Note: the PDK is modified. The flow below ran on IHP SG13G2 with a modified .lib file, in which the cells' delays, pin capacitances and power were randomly rescaled. The results are therefore not those of the original IHP SG13G2. The other PDK files (.lef, .gds, wire RC) are unchanged.

[config.mk]
export PLATFORM = ihp-sg13g2
export DESIGN_NAME = laundry_scheduler
export DESIGN_NICKNAME = d
export VERILOG_FILES = /design/src/rtl/laundry_scheduler.sv
export SDC_FILE = /design/constraint.sdc
export NUM_CORES = 1
export LEC_CHECK = 0
export BUFFER_PORTS_ARGS = -buffer_cell sg13g2_buf_2
export CORE_ASPECT_RATIO = 1.5
export CORE_MARGIN = 20
export CORE_UTILIZATION = 32
export CTS_CLUSTER_DIAMETER = 150
export DETAILED_ROUTE_END_ITERATION = 16
export LIB_FILES = /design/modified/sg13g2_stdcell_typ_1p20V_25C.lib
export PLACE_DENSITY_LB_ADDON = 0.05
export SETUP_SLACK_MARGIN = 0.05
export SLEW_MARGIN = 40
export SYNTH_ARGS = -nofsm -noshare
export SYNTH_HDL_FRONTEND = slang
export SYNTH_SLANG_ARGS = --single-unit
[constraint.sdc]
create_clock -name clk -period 1.61 [get_ports clk]
set_input_delay 0.0805 -clock clk [delete_from_list [all_inputs] [get_ports clk]]
set_output_delay 0.0805 -clock clk [all_outputs]
set_load 0.005 [all_outputs]
[src/rtl/laundry_scheduler.sv]
// Round-robin scheduler sharing one washer and one laundry carrier among four floors.
// Latches floor requests, dispatches the carrier, runs the wash and reports completion.
module laundry_scheduler #(
  parameter int LOAD_CYCLES  = 4,
  parameter int MOVE_TIMEOUT = 64
) (
  input  logic       clk,
  input  logic       reset,
  input  logic       start,
  input  logic [3:0] req_laundry,
  input  logic [2:0] at_floor,
  input  logic       wash_done,
  output logic       move_req,
  output logic [2:0] target_floor,
  output logic       wash_start,
  output logic [3:0] grant,
  output logic       serve_done,
  output logic [3:0] pending,
  output logic       busy,
  output logic       fault
);

  typedef enum logic [2:0] {
    S_IDLE,
    S_ARB,
    S_PICKUP,
    S_LOAD,
    S_HOME,
    S_WASH,
    S_FAULT
  } state_t;

  localparam logic [15:0] L_MOVE_TIMEOUT = 16'(MOVE_TIMEOUT);
  localparam logic [7:0]  L_LOAD_LAST    = 8'(LOAD_CYCLES - 1);

  state_t      r_state;
  logic [3:0]  r_pending;
  logic [3:0]  r_grant;
  logic [1:0]  r_idx;
  logic [1:0]  r_rr;
  logic        r_move_req;
  logic [2:0]  r_target;
  logic        r_wash_start;
  logic        r_serve_done;
  logic        r_fault;
  logic [15:0] r_move_cnt;
  logic [7:0]  r_load_cnt;

  state_t      w_state_nx;
  logic [3:0]  w_grant_nx;
  logic [1:0]  w_idx_nx;
  logic [1:0]  w_rr_nx;
  logic        w_move_req_nx;
  logic [2:0]  w_target_nx;
  logic        w_wash_start_nx;
  logic        w_serve_done_nx;
  logic        w_fault_nx;
  logic [15:0] w_move_cnt_nx;
  logic [7:0]  w_load_cnt_nx;
  logic [3:0]  w_clr;

  logic        w_found;
  logic [1:0]  w_sel_idx;
  logic [3:0]  w_sel_onehot;
  logic [15:0] w_move_inc;
  logic        w_move_expired;

  // Round-robin search: first pending bit at or above r_rr, wrapping 3 -> 0.
  // NOTE: every variable written in always_comb gets a default first so no latch is inferred.
  always_comb begin
    w_found   = 1'b0;
    w_sel_idx = r_rr;
    for (int k = 0; k < 4; k++) begin
      if (!w_found && r_pending[r_rr + 2'(k)]) begin
        w_found   = 1'b1;
        w_sel_idx = r_rr + 2'(k);
      end
    end
  end

  assign w_sel_onehot   = 4'b0001 << w_sel_idx;
  assign w_move_inc     = (r_move_cnt >= L_MOVE_TIMEOUT) ? r_move_cnt : r_move_cnt + 16'd1;
  assign w_move_expired = (w_move_inc >= L_MOVE_TIMEOUT);

  always_comb begin
    w_state_nx      = r_state;
    w_grant_nx      = r_grant;
    w_idx_nx        = r_idx;
    w_rr_nx         = r_rr;
    w_move_req_nx   = r_move_req;
    w_target_nx     = r_target;
    w_wash_start_nx = 1'b0;
    w_serve_done_nx = 1'b0;
    w_fault_nx      = r_fault;
    w_move_cnt_nx   = r_move_cnt;
    w_load_cnt_nx   = r_load_cnt;
    w_clr           = 4'b0000;

    unique case (r_state)
      S_IDLE: begin
        if (start && (r_pending != 4'b0000)) w_state_nx = S_ARB;
      end
      S_ARB: begin
        if (w_found) begin
          w_clr         = w_sel_onehot;
          w_grant_nx    = w_sel_onehot;
          w_idx_nx      = w_sel_idx;
          w_move_req_nx = 1'b1;
          w_target_nx   = {1'b0, w_sel_idx} + 3'd1;
          w_state_nx    = S_PICKUP;
        end else begin
          w_state_nx = S_IDLE;
        end
      end
      S_PICKUP: begin
        if (at_floor == r_target) begin
          w_move_req_nx = 1'b0;
          w_state_nx    = S_LOAD;
        end else if (w_move_expired) begin
          w_state_nx = S_FAULT;
        end else begin
          w_move_cnt_nx = w_move_inc;
        end
      end
      S_LOAD: begin
        if (r_load_cnt == L_LOAD_LAST) begin
          w_target_nx   = 3'd0;
          w_move_req_nx = 1'b1;
          w_state_nx    = S_HOME;
        end else begin
          w_load_cnt_nx = r_load_cnt + 8'd1;
        end
      end
      S_HOME: begin
        if (at_floor == 3'd0) begin
          w_move_req_nx   = 1'b0;
          w_wash_start_nx = 1'b1;
          w_state_nx      = S_WASH;
        end else if (w_move_expired) begin
          w_state_nx = S_FAULT;
        end else begin
          w_move_cnt_nx = w_move_inc;
        end
      end
      S_WASH: begin
        if (wash_done) begin
          w_serve_done_nx = 1'b1;
          w_rr_nx         = r_idx + 2'd1;
          w_grant_nx      = 4'b0000;
          w_state_nx      = S_IDLE;
        end
      end
      S_FAULT: begin
        w_state_nx = S_FAULT;
      end
      default: begin
        w_state_nx = S_IDLE;
      end
    endcase

    if (w_state_nx == S_FAULT) begin
      w_move_req_nx   = 1'b0;
      w_wash_start_nx = 1'b0;
      w_grant_nx      = 4'b0000;
      w_fault_nx      = 1'b1;
    end

    // Both counters restart whenever the state changes.
    if (w_state_nx != r_state) begin
      w_move_cnt_nx = 16'd0;
      w_load_cnt_nx = 8'd0;
    end
  end

  // NOTE: sequential state uses non-blocking assignments so every register samples pre-edge values.
  always_ff @(posedge clk or negedge reset) begin
    if (!reset) begin
      r_state      <= S_IDLE;
      r_pending    <= 4'b0000;
      r_grant      <= 4'b0000;
      r_idx        <= 2'd0;
      r_rr         <= 2'd0;
      r_move_req   <= 1'b0;
      r_target     <= 3'd0;
      r_wash_start <= 1'b0;
      r_serve_done <= 1'b0;
      r_fault      <= 1'b0;
      r_move_cnt   <= 16'd0;
      r_load_cnt   <= 8'd0;
    end else begin
      r_state      <= w_state_nx;
      r_pending    <= (r_pending & ~w_clr) | req_laundry;
      r_grant      <= w_grant_nx;
      r_idx        <= w_idx_nx;
      r_rr         <= w_rr_nx;
      r_move_req   <= w_move_req_nx;
      r_target     <= w_target_nx;
      r_wash_start <= w_wash_start_nx;
      r_serve_done <= w_serve_done_nx;
      r_fault      <= w_fault_nx;
      r_move_cnt   <= w_move_cnt_nx;
      r_load_cnt   <= w_load_cnt_nx;
    end
  end

  assign move_req     = r_move_req;
  assign target_floor = r_target;
  assign wash_start   = r_wash_start;
  assign grant        = r_grant;
  assign serve_done   = r_serve_done;
  assign pending      = r_pending;
  assign busy         = (r_state != S_IDLE) && (r_state != S_FAULT);
  assign fault        = r_fault;

endmodule

[ihp-sg13g2_excerpts/config.mk]
# From ihp-sg13g2/config.mk (excerpt)
# A value set with ?= is a default, which the design's own settings replace.
export DONT_USE_CELLS += \
sg13g2_lgcp_1 \
sg13g2_sighold \
sg13g2_slgcp_1 \
sg13g2_dfrbp_2
export MIN_ROUTING_LAYER    ?= Metal2
export MAX_ROUTING_LAYER    ?= Metal5
[ihp-sg13g2_excerpts/tech.lef]
# From ihp-sg13g2/lef/sg13g2_tech.lef (excerpt)
LAYER Metal2
  TYPE ROUTING ;
  DIRECTION VERTICAL ;
  PITCH 0.48 ;
  WIDTH 0.20 ;
END Metal2
LAYER Metal3
  TYPE ROUTING ;
  DIRECTION HORIZONTAL ;
  PITCH 0.42 ;
  WIDTH 0.20 ;
END Metal3
LAYER Metal4
  TYPE ROUTING ;
  DIRECTION VERTICAL ;
  PITCH 0.48 ;
  WIDTH 0.20 ;
END Metal4
LAYER Metal5
  TYPE ROUTING ;
  DIRECTION HORIZONTAL ;
  PITCH 0.42 ;
  WIDTH 0.20 ;
END Metal5
# From ihp-sg13g2/lef/sg13g2_stdcell.lef (excerpt)
SITE CoreSite
  CLASS CORE ;
  SIZE 0.48 BY 3.78 ;
END CoreSite
[ihp-sg13g2_excerpts/setRC.tcl]
# From ihp-sg13g2/setRC.tcl (excerpt)
# Resistance in kohm and capacitance in pF, per um of wire. Final timing uses extracted values instead.
set_layer_rc -layer Metal2 -resistance 2.53519E-03 -capacitance 1.69121E-04
set_layer_rc -layer Metal3 -resistance 1.54329E-03 -capacitance 1.82832E-04
set_layer_rc -layer Metal4 -resistance 6.31424E-04 -capacitance 1.66454E-04
set_layer_rc -layer Metal5 -resistance 6.84051E-04 -capacitance 8.57431E-05
set_wire_rc -signal -resistance 2.07259E-03 -capacitance 1.73072E-04
set_wire_rc -clock -resistance 2.48603E-03 -capacitance 1.44812E-04
[ihp-sg13g2_excerpts/modified/cells.lib]
/* modified .lib: these are not the original PDK's values */
/* An excerpt, not the whole library; the values are the modified ones that the flow read. Cells:
   for some kinds of gate, the type with the most instances after synthesis of the first run. Some
   cells of the worst setup path after synthesis of the first run are included. Delay tables are
   given for some arcs of that path, cut to the rows and columns near its slews and loads. Of an
   arc's conditions, only those that set its delay on the path are kept. The other tables are
   samples, cut to their first index points. Other cells, attributes and tables are omitted. */
/* /design/modified/sg13g2_stdcell_typ_1p20V_25C.lib (modified) */
library (sg13g2_stdcell_typ_1p20V_25C) {
  delay_model : table_lookup;
  capacitive_load_unit (1,pf);
  leakage_power_unit : "1pW";
  time_unit : "1ns";
  voltage_unit : "1V";
  nom_voltage : 1.2;
  power_lut_template (POWER_7x7ds1) {
    variable_1 : input_transition_time;
    variable_2 : total_output_net_capacitance;
  }
  lu_table_template (TIMING_DELAY_7x7ds1) {
    variable_1 : input_net_transition;
    variable_2 : total_output_net_capacitance;
  }
  power_lut_template (passive_POWER_7x1ds1) {
    variable_1 : input_transition_time;
  }
  cell (sg13g2_a21oi_1) {
    area : 9.072;
    cell_leakage_power : 105.319;
    pin (Y) {
      direction : "output";
      function : "!((A1*A2)+B1)";
    }
    pin (A1) {
      direction : "input";
      capacitance : 0.00229058;
    }
    pin (A2) {
      direction : "input";
      capacitance : 0.00231761;
    }
    pin (B1) {
      direction : "input";
      capacitance : 0.0021875;
    }
  }
  cell (sg13g2_a22oi_1) {
    area : 10.8486;
    pin (Y) {
      direction : "output";
      function : "!((A1*A2)+(B1*B2))";
      timing () {
        related_pin : "B1";
        timing_sense : negative_unate;
        timing_type : combinational;
        when : "(A1 * !A2)";
        cell_rise (TIMING_DELAY_7x7ds1) {
          index_1 ("0.0186, 0.0966");
          index_2 ("0.001, 0.0234");
          values ( \
            "0.0496006, 0.164678", \
            "0.0762064, 0.195947" \
          );
        }
      }
    }
    pin (A1) {
      direction : "input";
      capacitance : 0.00235874;
    }
    pin (A2) {
      direction : "input";
      capacitance : 0.00235272;
    }
    pin (B1) {
      direction : "input";
      capacitance : 0.00230878;
    }
    pin (B2) {
      direction : "input";
      capacitance : 0.0022917;
    }
  }
  cell (sg13g2_and2_1) {
    area : 9.072;
    cell_leakage_power : 148.619;
    pin (X) {
      direction : "output";
      function : "(A*B)";
      timing () {
        related_pin : "A";
        timing_sense : positive_unate;
        timing_type : combinational;
        cell_rise (TIMING_DELAY_7x7ds1) {
          index_1 ("0.0186, 0.0966");
          index_2 ("0.001, 0.0234");
          values ( \
            "0.0603307, 0.122925", \
            "0.0896234, 0.153103" \
          );
        }
      }
    }
    pin (A) {
      direction : "input";
      capacitance : 0.00249171;
    }
    pin (B) {
      direction : "input";
      capacitance : 0.0024854;
    }
  }
  cell (sg13g2_buf_16) {
    area : 45.36;
    cell_leakage_power : 969.773;
    pin (X) {
      direction : "output";
      function : "A";
    }
    pin (A) {
      direction : "input";
      capacitance : 0.0192664;
    }
  }
  cell (sg13g2_buf_8) {
    area : 23.5872;
    pin (X) {
      direction : "output";
      function : "A";
      timing () {
        related_pin : "A";
        timing_sense : positive_unate;
        timing_type : combinational;
        cell_rise (TIMING_DELAY_7x7ds1) {
          index_1 ("0.0186, 0.0966, 0.174");
          index_2 ("0.001, 0.1872, 0.312");
          values ( \
            "0.0664858, 0.153166, 0.205368", \
            "0.111477, 0.199557, 0.251581", \
            "0.140748, 0.231165, 0.283077" \
          );
        }
      }
    }
    pin (A) {
      direction : "input";
      capacitance : 0.00967933;
    }
  }
  cell (sg13g2_dfrbpq_1) {
    area : 48.9888;
    cell_leakage_power : 730.038;
    pin (Q) {
      direction : "output";
      function : "IQ";
      timing () {
        related_pin : "CLK";
        timing_sense : non_unate;
        timing_type : rising_edge;
        cell_fall (TIMING_DELAY_7x7ds1) {
          index_1 ("0.0186, 0.0966");
          index_2 ("0.001, 0.0234");
          values ( \
            "0.112628, 0.152656", \
            "0.140083, 0.180203" \
          );
        }
      }
    }
    pin (CLK) {
      direction : "input";
      capacitance : 0.00285277;
      internal_power () {
        rise_power (passive_POWER_7x1ds1) {
          index_1 ("0.0186, 0.0966");
          values ( \
            "0.00806416, 0.00778216" \
          );
        }
      }
    }
    pin (D) {
      direction : "input";
      capacitance : 0.00146221;
    }
    pin (RESET_B) {
      direction : "input";
      capacitance : 0.00523926;
    }
    ff (IQ,IQN) {
      clear : "RESET_B'";
      clocked_on : "CLK";
      next_state : "D";
    }
  }
  cell (sg13g2_inv_1) {
    area : 5.4432;
    cell_leakage_power : 61.7431;
    pin (Y) {
      direction : "output";
      function : "!(A)";
      timing () {
        related_pin : "A";
        timing_sense : negative_unate;
        timing_type : combinational;
        cell_rise (TIMING_DELAY_7x7ds1) {
          index_1 ("0.0186, 0.0966");
          index_2 ("0.001, 0.0234, 0.039");
          values ( \
            "0.0199478, 0.08235, 0.124293", \
            "0.0386384, 0.123558, 0.167172" \
          );
        }
      }
    }
    pin (A) {
      direction : "input";
      capacitance : 0.00298215;
    }
  }
  cell (sg13g2_mux2_1) {
    area : 18.144;
    cell_leakage_power : 174.901;
    pin (X) {
      direction : "output";
      function : "(!S*A0)+(S*A1)";
      timing () {
        related_pin : "A0";
        timing_sense : positive_unate;
        timing_type : combinational;
        cell_rise (TIMING_DELAY_7x7ds1) {
          index_1 ("0.0186, 0.0966");
          index_2 ("0.001, 0.0234");
          values ( \
            "0.0583219, 0.110455", \
            "0.0845385, 0.136917" \
          );
        }
      }
    }
    pin (A0) {
      direction : "input";
      capacitance : 0.00219663;
    }
    pin (A1) {
      direction : "input";
      capacitance : 0.00227884;
    }
    pin (S) {
      direction : "input";
      capacitance : 0.00398974;
    }
  }
  cell (sg13g2_nand2_1) {
    area : 7.2576;
    cell_leakage_power : 73.9335;
    pin (Y) {
      direction : "output";
      function : "!(A*B)";
      timing () {
        related_pin : "A";
        timing_sense : negative_unate;
        timing_type : combinational;
        cell_rise (TIMING_DELAY_7x7ds1) {
          index_1 ("0.0186, 0.0966, 0.174");
          index_2 ("0.001, 0.0234, 0.039");
          values ( \
            "0.016357, 0.0625394, 0.0936691", \
            "0.031468, 0.0932494, 0.12549", \
            "0.0390091, 0.117582, 0.153672" \
          );
        }
      }
    }
    pin (A) {
      direction : "input";
      capacitance : 0.00230874;
    }
    pin (B) {
      direction : "input";
      capacitance : 0.0023825;
    }
  }
  cell (sg13g2_nor2_1) {
    area : 7.2576;
    cell_leakage_power : 111.117;
    pin (Y) {
      direction : "output";
      function : "!(A+B)";
      timing () {
        related_pin : "A";
        timing_sense : negative_unate;
        timing_type : combinational;
        cell_fall (TIMING_DELAY_7x7ds1) {
          index_1 ("0.0186, 0.0966");
          index_2 ("0.001, 0.0234, 0.039");
          values ( \
            "0.0271588, 0.0827923, 0.120158", \
            "0.0555516, 0.133107, 0.173258" \
          );
        }
      }
      internal_power () {
        related_pin : "B";
        rise_power (POWER_7x7ds1) {
          index_1 ("0.0186, 0.0966");
          index_2 ("0.001, 0.0234, 0.039");
          values ( \
            "0.00173909, 0.00206437, 0.00206633", \
            "0.00167415, 0.00186717, 0.00189482" \
          );
        }
      }
    }
    pin (A) {
      direction : "input";
      capacitance : 0.0026758;
    }
    pin (B) {
      direction : "input";
      capacitance : 0.00256877;
    }
  }
  cell (sg13g2_o21ai_1) {
    area : 9.072;
    cell_leakage_power : 102.578;
    pin (Y) {
      direction : "output";
      function : "!((A1+A2)*B1)";
      timing () {
        related_pin : "A1";
        timing_sense : negative_unate;
        timing_type : combinational;
        cell_rise (TIMING_DELAY_7x7ds1) {
          index_1 ("0.0186, 0.0966");
          index_2 ("0.001, 0.0234, 0.039");
          values ( \
            "0.0594889, 0.199028, 0.294576", \
            "0.08486, 0.227868, 0.323668" \
          );
        }
      }
    }
    pin (A1) {
      direction : "input";
      capacitance : 0.00289953;
    }
    pin (A2) {
      direction : "input";
      capacitance : 0.00287292;
    }
    pin (B1) {
      direction : "input";
      capacitance : 0.00276028;
    }
  }
  cell (sg13g2_or2_1) {
    area : 9.072;
    cell_leakage_power : 75.8307;
    pin (X) {
      direction : "output";
      function : "(A+B)";
    }
    pin (A) {
      direction : "input";
      capacitance : 0.00249344;
    }
    pin (B) {
      direction : "input";
      capacitance : 0.00232009;
    }
  }
  cell (sg13g2_or4_1) {
    area : 14.5152;
    pin (X) {
      direction : "output";
      function : "(A+B+C+D)";
      timing () {
        related_pin : "A";
        timing_sense : positive_unate;
        timing_type : combinational;
        cell_fall (TIMING_DELAY_7x7ds1) {
          index_1 ("0.0186, 0.0966");
          index_2 ("0.001, 0.0234, 0.039");
          values ( \
            "0.240359, 0.352547, 0.405518", \
            "0.274138, 0.386298, 0.440197" \
          );
        }
      }
    }
    pin (A) {
      direction : "input";
      capacitance : 0.00261373;
    }
    pin (B) {
      direction : "input";
      capacitance : 0.00252212;
    }
    pin (C) {
      direction : "input";
      capacitance : 0.00248903;
    }
    pin (D) {
      direction : "input";
      capacitance : 0.00240611;
    }
  }
  cell (sg13g2_xor2_1) {
    area : 14.5152;
    cell_leakage_power : 131.22;
    pin (X) {
      direction : "output";
      function : "(A^B)";
      timing () {
        related_pin : "A";
        timing_sense : non_unate;
        timing_type : combinational;
        cell_rise (TIMING_DELAY_7x7ds1) {
          index_1 ("0.0186, 0.0966, 0.174");
          index_2 ("0.001, 0.0234, 0.039");
          values ( \
            "0.04933, 0.16016, 0.236068", \
            "0.0733653, 0.187964, 0.264119", \
            "0.088074, 0.211369, 0.288161" \
          );
        }
      }
      internal_power () {
        related_pin : "B";
        rise_power (POWER_7x7ds1) {
          index_1 ("0.0186, 0.0966, 0.174");
          index_2 ("0.001, 0.0234");
          values ( \
            "0.00482401, 0.00453976", \
            "0.00435092, 0.00431324", \
            "0.00424526, 0.00425964" \
          );
        }
      }
    }
    pin (A) {
      direction : "input";
      capacitance : 0.00563036;
    }
    pin (B) {
      direction : "input";
      capacitance : 0.0050329;
    }
  }
}
(results with the modified .lib)
; ---- Cells and area after synthesis of the first run, for the excerpt's cell types
[synth_cell_usage]
columns = cell_type, n, area_um2
row1 = dfrbpq_1, 46, 2253.5
row2 = nor2_1, 33, 239.5
row3 = inv_1, 24, 130.6
row4 = o21ai_1, 15, 136.1
row5 = nand2_1, 12, 87.1
row6 = xor2_1, 11, 159.7
row7 = a21oi_1, 8, 72.6
row8 = and2_1, 7, 63.5
row9 = a22oi_1, 5, 54.2
row10 = or2_1, 5, 45.4
row11 = or4_1, 3, 43.5
row12 = buf_16, 2, 90.7
row13 = buf_8, 1, 23.6
row14 = mux2_1, 1, 18.1
row15 = types not in the excerpt (17), 53, 651.4
row16 = all cells, 226, 4069.5

; ---- Slew, load and delay along the worst setup path after synthesis of the first run
; OpenSTA, ideal clock, no wires.
[synth_launch]
path_kind = register to register
launch_clk_at_ns = 0.0000
[synth_path_arcs]
columns = cell_type, arc, edges, in_slew_ns, fanout, load_cap_pF, cell_delay_ns, out_arrival_ns
row1 = dfrbpq_1, CLK to Q, rise to fall, 0.0000, 4, 0.0126, 0.1268, 0.1268
row2 = or4_1, A to X, fall to fall, 0.0349, 2, 0.0074, 0.2795, 0.4064
row3 = nor4_2, C to Y, fall to rise, 0.0724, 4, 0.0119, 0.1877, 0.5940
row4 = a21oi_2, A1 to Y, rise to fall, 0.1770, 5, 0.0114, 0.0967, 0.6907
row5 = a22oi_1, B1 to Y, fall to rise, 0.0721, 1, 0.0024, 0.0750, 0.7657
row6 = or2_2, B to X, rise to rise, 0.0590, 1, 0.0098, 0.1251, 0.8909
row7 = buf_8, A to X, rise to rise, 0.0458, 6, 0.0498, 0.1050, 0.9959
row8 = buf_16, A to X, rise to rise, 0.0464, 10, 0.0265, 0.0886, 1.0845
row9 = nor2_1, A to Y, rise to fall, 0.0261, 1, 0.0015, 0.0311, 1.1156
[synth_path_end]
arrival_time_ns = 1.1156
required_ns = 1.5228
setup_slack_ns = 0.4072

(results with the modified .lib)
==> results of run 1 <==
-- layout by cell type (no fill, tap or decap), types with 9 or more instances in the layout --
cell	n
sg13g2_dfrbpq_1	46
sg13g2_nor2_1	33
sg13g2_buf_2	31
sg13g2_inv_1	26
sg13g2_o21ai_1	15
sg13g2_nand2_1	12
sg13g2_buf_1	12
sg13g2_xor2_1	11
sg13g2_buf_4	9
-- final cells by class --
class / instances / area (um2)
fill: 805 / 7582
sequential: 46 / 2253
clock buffer: 9 / 130.6
inverter: 24 / 130.6
timing repair buffer: 48 / 450.0
multi-input combinational: 153 / 1571
clock inverter: 2 / 10.89
-- per-layer routing --
metal | part of all wire [%] | up-vias | track usage [%]
Metal4 | 1.5 | 0 | 0
Metal5 | 0 | - | 0
Metal1 | - | 906 | -
Metal3 | 39 | 20 | 6.507
Metal2 | 60 | 753 | 13.32
-- sequential cells by signal, indices dropped and copies added (netlist names) --
| name | count |
|---|---|
| r_rr | 2 |
| pending | 4 |
| r_load_cnt | 8 |
| wash_start | 1 |
| fault | 1 |
| r_move_cnt | 16 |
| serve_done | 1 |
| r_idx | 2 |
| grant | 4 |
| r_state | 3 |
| move_req | 1 |
| target_floor | 3 |
-- stage by stage --
step	total power (W)	hold slack, ps	instance area (um2)	cells	setup slack, ps
2_1_floorplan	0.002137	151.3	4070	226	407.2
3_3_place_gp	0.002209	204.0	4286	261	136.7
3_5_place_dp	0.002205	204.9	4286	261	123.1
4_1_cts	0.002710	8.772	4492	276	111.0
5_1_grt	0.002876	14.17	4547	282	63.53
6_report	0.002682	24.97	4547	282	217.2
-- cell families after synthesis --
group	Yosys count	share of synthesized area [%]
muxes	1	0.4459
and+or+nand+nor	95	21.62
xor gates and xnor gates	19	6.777
DFF	46	55.37
buffers and inverters	27	6.019
AOI/OAI and AO/OA	38	9.760
-- path summary, 6_finish.rpt --
| path | cells past startpoint | end | start |
|---|---|---|---|
| max in group asynchronous | 3 | r_move_cnt[15] | reset |
| min in group clk | 4 | wash_start | at_floor[1] |
| max | 7 | r_load_cnt[6] | r_load_cnt[5] |
| min | 1 | r_load_cnt[3] | reset |
| max reg2reg | 7 | r_load_cnt[6] | r_load_cnt[5] |
| min reg2reg | 2 | r_move_cnt[13] | r_move_cnt[13] |
-- power breakdown --
part	switching (W)	internal, W
combinational	0.000424	0.000317
clock	0.000265	0.000226
sequential	0.000128	0.00132
total	0.000817	0.00186
-- what timing repair did --
| action | 4_1_cts | 5_1_grt |
|---|---|---|
| endpoints found under the setup margin | 0 | 24 |
| setup buffers | 0 | 5 |
| hold endpoints to repair | 4 | 1 |
| hold buffers | 4 | 1 |
-- worst max-delay path, cell delays in order (launching register included) --
cell,delay [ps]
sg13g2_dfrbpq_1,150
sg13g2_or4_1,290
sg13g2_nor4_2,220
sg13g2_a21oi_2,130
sg13g2_a22oi_1,100
sg13g2_or2_2,140
sg13g2_buf_1,190
sg13g2_nor2_1,90
==> reports/results.ini, run 1 <==
[outcome]
status=finished, final reports clean

[drt]
drt-pass1-iter-count=4
metal4RoutedLength_um=113
metal3_wire_len_um=2878
vias_per_cell=5.954
wl_um=7460
routed_wire_length_per_instance_um=26.45
route.vias.total=1679
wl_metal2_um=4468
drt_iter0_drc=57
antenna_violating_nets_post_route=0
route.detailed.drc=0

[cts]
htree_levels=3
path_clk_slew_ps=60
clock_tree_from_tritoncts=done
ctsRootBufferMaster=sg13g2_buf_4
cts-buffers-inserted=9
worst_skew_pair.late_latency_ps=300
clockBufferDepth=2
ctsResizeCount=0
cts_num_sinks=46

[synth]
synthTopCellsByArea=sg13g2_dfrbpq_1 55%, sg13g2_nor2_1 5.9%, sg13g2_xor2_1 3.9%
sequential_area_share_after_synthesis_pct=55.37
synthCells=226
ys_seq_elements=46
synth.cells.most_frequent=46 x sg13g2_dfrbpq_1, 33 x sg13g2_nor2_1, 24 x sg13g2_inv_1
ys_warn_count=1
synth.avg_cell_area_um2=18.01
synth_top_flop_cell=sg13g2_dfrbpq_1
yosysMostFrequentCell=sg13g2_dfrbpq_1
mappedNetlistNets=237
netlist_area_um2=4070
yosys.area.top_type_share_pct=55.37
synth_area_leader_cell=sg13g2_dfrbpq_1
post_synth_num_cell_types=31

[layout]
antenna-diode-count=0
fin_nets=293
areaGrowthSynthToFinish_pct=11.73
finish.utilization_pct=37.49
final_layout_size_suffix_gt1_share_pct=16.67

[pwr]
power_density_relative_to_cell_area_nw_per_um2=589.9
cellLeakagePower_nw=474.2
power.ir.vdd_worst_uv=3420

[die]
ios=27
num_rows=35
tap_cells=0
core_area_um2=12130
die_y_um=178.1
fp.dieW_um=132.1
die_area_um2=23530
initial_standard_cell_utilization_of_the_core_pct=33.55

[sta]
final_period_minus_worst_setup_slack_ps=1393
worst_pin_slew_ps=269.5
fanout_violations=0
hold_viol_final=0
final.setup.tns_ps=0
report.final.slew_viol_count=0
maxClockFrequency_ghz=0.7180
slew_headroom_pct=89.25
grt_setup_unrepaired=false
layout_worst_path_cycle_share_pct=86.51
clock_skew_ps=7.146
setup_viol=0

[grt]
grt_start_max_net_pins=9
grt_antenna_before_repair=0
grt_pass1_wl_um=11960
number_of_global_route_vias_before_repair=1782
groute.usage.overall_pct=4.723
globalRoute.totalOverflow=0

[worst_setup_path]
timing.critical_path.fanout_max=8
critPathLaunchType=register
worstPathArrival_ps=1610
worst-setup-path-type=reg2reg
crit_required_ps=1820
kind_of_end_point_of_the_critical_path=register
reg2reg_setup_slack_ps=220

[placed_design]
gp_congestion=0.4718
port_buffers=26
dp_hpwl_um=5689

[min_path]
timing.hold.worst.class=in2async

[flow_run]
cap_violations=0

(Power assumes the default switching activity.)
==> inputs of run 2 (changes only) <==
--- a/config.mk
+++ b/config.mk
@@ -7,11 +7,12 @@
 export LEC_CHECK = 0
 export BUFFER_PORTS_ARGS = -buffer_cell sg13g2_buf_2
 export CORE_ASPECT_RATIO = 1.5
-export CORE_MARGIN = 20
+export CORE_MARGIN = 24
 export CORE_UTILIZATION = 32
 export CTS_CLUSTER_DIAMETER = 150
 export DETAILED_ROUTE_END_ITERATION = 16
 export LIB_FILES = /design/modified/sg13g2_stdcell_typ_1p20V_25C.lib
+export MAX_ROUTING_LAYER = Metal4
 export PLACE_DENSITY_LB_ADDON = 0.05
 export SETUP_SLACK_MARGIN = 0.05
 export SLEW_MARGIN = 40
(results with the modified .lib)
==> run 2 against run 1 <==
Compared with the run above:
- critical path depth did not move
- via count is 0.12% lower
- first-iteration DRC count rose by 46%
- final area down 0.60%
- sequential power about the same
- utilization is 0.22 points lower
- largest cell class unchanged
- sequential share of layout area rose by 0.30 points
- routed wire length barely moved
- highest routed layer unchanged
- clock power is 3% lower
- clock skew about the same
- critical path type unchanged
==> reports/results.ini, run 2 (synthesis gave the netlist of run 1 again) <==
[die]
die_area_um2=26070
fp.dieW_um=140.1
core_area_um2=12130
die_y_um=186.1
initial_standard_cell_utilization_of_the_core_pct=33.55
tap_cells=0
ios=27
num_rows=35

[grt]
groute.usage.overall_pct=6.002
grt_pass1_wl_um=12160
globalRoute.totalOverflow=0
grt_start_max_net_pins=9
grt_antenna_before_repair=0
number_of_global_route_vias_before_repair=1893

[pwr]
cellLeakagePower_nw=478.8
internal_power_w=0.001870
p_sw_share_pct=30.02
combinationalPowerShare_pct=27.9
share_clk_of_total_power_pct=17.9
net-switching-power_w=0.0008022
power.ir.vdd_worst_uv=10130
power_density_relative_to_cell_area_nw_per_um2=591.3
power.share.sequential_pct=54.3

[drt]
wl_um=7461
vias_per_cell=6.011
routed_wire_length_per_instance_um=26.74
antenna_violating_nets_post_route=0
drt_iter0_drc=83
route.detailed.drc=0
drt-pass1-iter-count=4
route.vias.total=1677

[cts]
clock_tree_from_tritoncts=done
cts_num_sinks=46
path_clk_slew_ps=60
worst_skew_pair.late_latency_ps=290
clockBufferDepth=2
htree_levels=3
ctsRootBufferMaster=sg13g2_buf_4
cts-buffers-inserted=9

[layout]
largest_registers=r_move_cnt: 16 flops, r_load_cnt: 8 flops
antenna-diode-count=0
final_common_cell=sg13g2_dfrbpq_1
num-fill-cells=784
final_layout_size_suffix_gt1_share_pct=16.49
registers.top_by_ff_count=r_move_cnt
largest_register_ff_count=16
fin_nets=290
areaGrowthSynthToFinish_pct=11.06
layout.cells.most_common_list=46 x sg13g2_dfrbpq_1, 33 x sg13g2_nor2_1, 29 x sg13g2_buf_2, 26 x sg13g2_inv_1, 15 x sg13g2_o21ai_1
finish.instance_area_um2=4520

[sta]
grt_setup_unrepaired=false
setup_viol=0
final.setup.worst_slack_ps=220.5
clock_skew_ps=7.385
fanout_violations=0
worst_pin_slew_ps=262.8
report.final.slew_viol_count=0
final_period_minus_worst_setup_slack_ps=1390
hold_viol_final=0
maxClockFrequency_ghz=0.7197
layout_worst_path_cycle_share_pct=86.31
slew_headroom_pct=89.52
final.setup.tns_ps=0

[worst_setup_path]
kind_of_end_point_of_the_critical_path=register
timing.critical_path.fanout_max=8
crit_required_ps=1820
timing.critical_path.slowest_cell_delay_ps=300
crit_path_cell_trace=or4_1 -> nor4_2 -> a21oi_2 -> a22oi_1 -> or2_2 -> buf_2 -> nor2_1
critical_path.top_delay_family=simple AND/OR/NAND/NOR gates
timing.critical_path.slowest_stage_cell=sg13g2_or4_1
worst-setup-path-type=reg2reg
critical_path_buf_inv_count=1
critPathLaunchType=register
worstPathArrival_ps=1600

[placed_design]
pre_cts_ws_ps=82.96
dp_hpwl_um=5777
dpl_cell_area_um2=4286
port_buffers=26
gp_congestion=0.6030

[flow_run]
cap_violations=0

[outcome]
status=finished, final reports clean

[min_path]
timing.hold.worst.class=in2async

[run 2: changes by cell type in the layout (fill, tap and decap cells not counted), sizes merged]
cell         delta
buf             -2
dlygate4sd3     -1
[run 2: worst reg2reg max path: stages (launching register included)]
cell and delay, ps:
sg13g2_dfrbpq_1 150, sg13g2_or4_1 300, sg13g2_nor4_2 220, sg13g2_a21oi_2 130, sg13g2_a22oi_1 90, sg13g2_or2_2 180, sg13g2_buf_2 180, sg13g2_nor2_1 60
[run 2: layer usage]
layer | share of wire [%] | vias to the layer above | routed length (um) | global-route usage (%)
Metal4 | 1.4 | 0 | 102 | 0.1261
Metal1 | - | 908 | - | -
Metal5 | 0 | - | 0 | -
Metal3 | 40 | 16 | 2989 | 6.006
Metal2 | 59 | 753 | 4368 | 11.87
[run 2: worst paths after layout]
kind | start | endpoint | slack, ps | cells past startpoint
setup / recovery | r_load_cnt[5] | r_load_cnt[0] | 220 | 7
hold / removal | reset | r_load_cnt[7] | 20 | 1
setup reg to reg | r_load_cnt[5] | r_load_cnt[0] | 220 | 7
hold reg to reg | r_move_cnt[12] | r_move_cnt[12] | 210 | 2
max in group asynchronous | reset | r_move_cnt[6] | 1100 | 3
min in group clk | wash_done | serve_done | 30 | 2
[run 2: area by class of cell]
cell class	instances	area, um2	area share, %
clock inverter	2	10.89	0.2409
sequential	46	2253	49.86
inverter	24	130.6	2.890
clock buffer	9	130.6	2.890
multi-input combinational	153	1571	34.77
timing repair buffer	45	422.8	9.354
[run 2: timing repair]
action / in CTS / in global routing
endpoints found under the setup margin: 0 / 25
hold endpoints to repair: 4 / 0
hold buffers: 4 / 0
gates resized for setup: 0 / 2
setup buffers: 0 / 3
[run 2: power groups by stage]
stage | Clock [W] | Combinational [W] | Sequential, W
6_report | 0.000477 | 0.000745 | 0.00145
5_1_grt | 0.000549 | 0.000854 | 0.00148
4_1_cts | 0.000503 | 0.000746 | 0.00145
3_5_place_dp | 0 | 0.000735 | 0.00147
3_3_place_gp | 0 | 0.000742 | 0.00147
2_1_floorplan | 0 | 0.000704 | 0.00143
[run 2: per-stage QoR]
step	cells	hold slack (ps)	power (W)	utilization (%)
6_report	279	22.26	0.002672	37.26
3_5_place_dp	261	203.1	0.002206	35.33
4_1_cts	276	22.31	0.002702	37.04
3_3_place_gp	261	203.0	0.002212	35.33
2_1_floorplan	226	151.3	0.002137	-
5_1_grt	279	8.559	0.002880	37.26
==> inputs of run 3 (changes only) <==
--- a/config.mk
+++ b/config.mk
@@ -5,6 +5,7 @@
 export SDC_FILE = /design/constraint.sdc
 export NUM_CORES = 1
 export LEC_CHECK = 0
+export ABC_AREA = 1
 export BUFFER_PORTS_ARGS = -buffer_cell sg13g2_buf_2
 export CORE_ASPECT_RATIO = 1.5
 export CORE_MARGIN = 24
==> constraint.sdc (replaced) <==
create_clock -name clk -period 1.2 [get_ports clk]
set_input_delay 0.36 -clock clk [delete_from_list [all_inputs] [get_ports clk]]
set_output_delay 0.36 -clock clk [all_outputs]
set_load 0.005 [all_outputs]
(results with the modified .lib)
==> run 3 against run 2 <==
Compared with the run above:
- cell count grew 49%
- power rose by 56%
- critical path type is now reg2out
- register-to-register slack got worse by 80 ps
- combinational power is 87% higher
- sequential cell count is the same
- hold slack improved by 180 ps
- synthesized cell count is 59% higher
- area after synthesis increased by 19%
- clock skew shrank 4.5 ps
- routed wire length grew 27%
- first-iteration DRC count grew 8.4%
==> reports/results.ini, run 3 <==
[outcome]
status=finished, final reports clean

[worst_setup_path]
timing.critical_path.slowest_cell_delay_ps=170
timing.critical_path.fanout_max=5
timing.critical_path.slowest_stage_cell=sg13g2_dfrbpq_1
critical_path.top_delay_family=buffers and inverters
critical_path_buf_inv_count=3
critPathLaunchType=register
r2r_start=r_rr[0]
ff2ff_path_depth=14
worstPathArrival_ps=710
crit_path_cell_trace=inv_2 -> nand2_1 -> inv_1 -> a22oi_1 -> buf_2
crit_required_ps=840
worst-setup-path-type=reg2out
r2r-end=r_move_cnt[8]
reg2reg_setup_slack_ps=140
kind_of_end_point_of_the_critical_path=output port

[cts]
clockBufferDepth=2
cts_hold_repair_buffers=0
path_clk_slew_ps=30
worst_skew_pair.late_latency_ps=230
ctsRootBufferMaster=sg13g2_buf_8
cts-buffers-inserted=9
clock_tree_from_tritoncts=done
cts_num_sinks=46
htree_levels=3

[sta]
final.setup.worst_slack_ps=125.5
final.hold.worst_slack_ps=200.7
setup_viol=0
grt_setup_unrepaired=true
report.final.slew_viol_count=0
final.setup.tns_ps=0
slew_headroom_pct=90.71
maxClockFrequency_ghz=0.9307
fanout_violations=0
clock_skew_ps=2.882
hold_viol_final=0
final_period_minus_worst_setup_slack_ps=1074
layout_worst_path_cycle_share_pct=89.54
worst_pin_slew_ps=232.9

[die]
core_area_um2=14720
die_area_um2=29410
die_y_um=198.4
ios=27
initial_standard_cell_utilization_of_the_core_pct=32.78
num_rows=39
fp.dieW_um=148.3
tap_cells=0

[pwr]
power.ir.vdd_worst_uv=7165
cellLeakagePower_nw=573.6
power_density_relative_to_cell_area_nw_per_um2=758.4

[synth]
yosys.area.top_type_share_pct=46.71
synthTopCellsByArea=sg13g2_dfrbpq_1 47%, sg13g2_nand2_1 16%, sg13g2_nand3_1 9.2%
synth_area_leader_cell=sg13g2_dfrbpq_1
synth.cells.most_frequent=105 x sg13g2_nand2_1, 77 x sg13g2_inv_1, 49 x sg13g2_nand3_1
synthCells=360
mappedNetlistNets=371
synth_top_flop_cell=sg13g2_dfrbpq_1
netlist_area_um2=4824
synth.avg_cell_area_um2=13.40
yosysMostFrequentCell=sg13g2_nand2_1
ys_warn_count=1
ys_seq_elements=46
sequential_area_share_after_synthesis_pct=46.71
post_synth_num_cell_types=20

[drt]
wl_um=9485
antenna_violating_nets_post_route=0
drt-pass1-iter-count=4
routed_wire_length_per_instance_um=22.86
vias_per_cell=5.390
route.vias.total=2237
route.detailed.drc=0
drt_iter0_drc=90

[grt]
grt_antenna_before_repair=0
groute.usage.overall_pct=6.465
number_of_global_route_vias_before_repair=2211
grt_start_max_net_pins=9
globalRoute.totalOverflow=0
grt_pass1_wl_um=14550

[layout]
final_common_cell=sg13g2_nand2_1
largest_registers=r_move_cnt: 16 flops, r_load_cnt: 8 flops
final_layout_size_suffix_gt1_share_pct=15.90
registers.top_by_ff_count=r_move_cnt
fin_nets=426
antenna-diode-count=0
layout.cells.most_common_list=102 x sg13g2_nand2_1, 78 x sg13g2_inv_1, 49 x sg13g2_nand3_1, 45 x sg13g2_dfrbpq_1, 27 x sg13g2_buf_2
areaGrowthSynthToFinish_pct=14.14
largest_register_ff_count=16

[min_path]
hold_path_depth=2
timing.hold.worst.class=reg2reg
whs_endpoint=grant[3]
worstHoldStart=grant[3]

[flow_run]
cap_violations=0

[placed_design]
pre_cts_ws_ps=0.7648
port_buffers=26
gp_congestion=0.5960
dp_hpwl_um=7683

[run 3: cell families after synthesis]
family	synth area share, %
flops	46.71
xor+xnor	4.513
mux	0.3761
buf+inv	11.81
compound gates	1.729
simple gates	34.86
[run 3: layout make-up]
cell class	instances	area [um2]
fillers	997	9212
flip-flops and latches	46	2255
multi-input cells	228	2016
repair buffers	49	558.8
inverters	81	453.6
clock buffers	9	212.3
clock inverters	2	10.89
[run 3: worst register-to-register path, delay by kind of cell, from the launching register on]
family / cells / stage delay, ps
buf+inv: 4 / 280
flops: 1 / 180
simple gates: 10 / 520
[run 3: worst max-delay path by stage]
stage,startpoint,cells past startpoint,end
floorplan,at_floor[1],11,r_move_cnt[11]
global placement,at_floor[1],12,r_load_cnt[2]
detailed placement,at_floor[1],12,r_load_cnt[2]
CTS,r_state[0],5,busy
global route,r_state[0],12,grant[0]
finish,r_state[0],5,busy
[run 3: what timing repair did]
item,4_1_cts,5_1_grt
setup endpoints to repair,22,30
setup buffers,0,4
gates resized for setup,1,5
pin swaps,0,4
[run 3: per-layer routing]
| metal | vias up | global-route usage (%) | routed length (um) |
|---|---|---|---|
| Metal4 | 0 | 0.2499 | 345 |
| Metal3 | 32 | 6.246 | 3512 |
| Metal1 | 1241 | - | - |
| Metal2 | 964 | 12.96 | 5627 |
| Metal5 | - | - | 0 |
[run 3: power breakdown]
part	total [W]	switching, W	internal, W
sequential	0.00178	0.0000969	0.00168
clock	0.00101	0.000407	0.000602
combinational	0.00139	0.000740	0.000646
total	0.00418	0.00124	0.00293
[run 3: through the flow]
stage,util (%),power (W),area (um2),std cells
6_report,37.41,0.004176,5507,415
5_1_grt,37.41,0.004468,5507,415
4_1_cts,37.11,0.004237,5461,411
3_5_place_dp,35.58,0.003199,5236,400
3_3_place_gp,35.58,0.003205,5236,400
2_1_floorplan,-,0.002636,4824,360
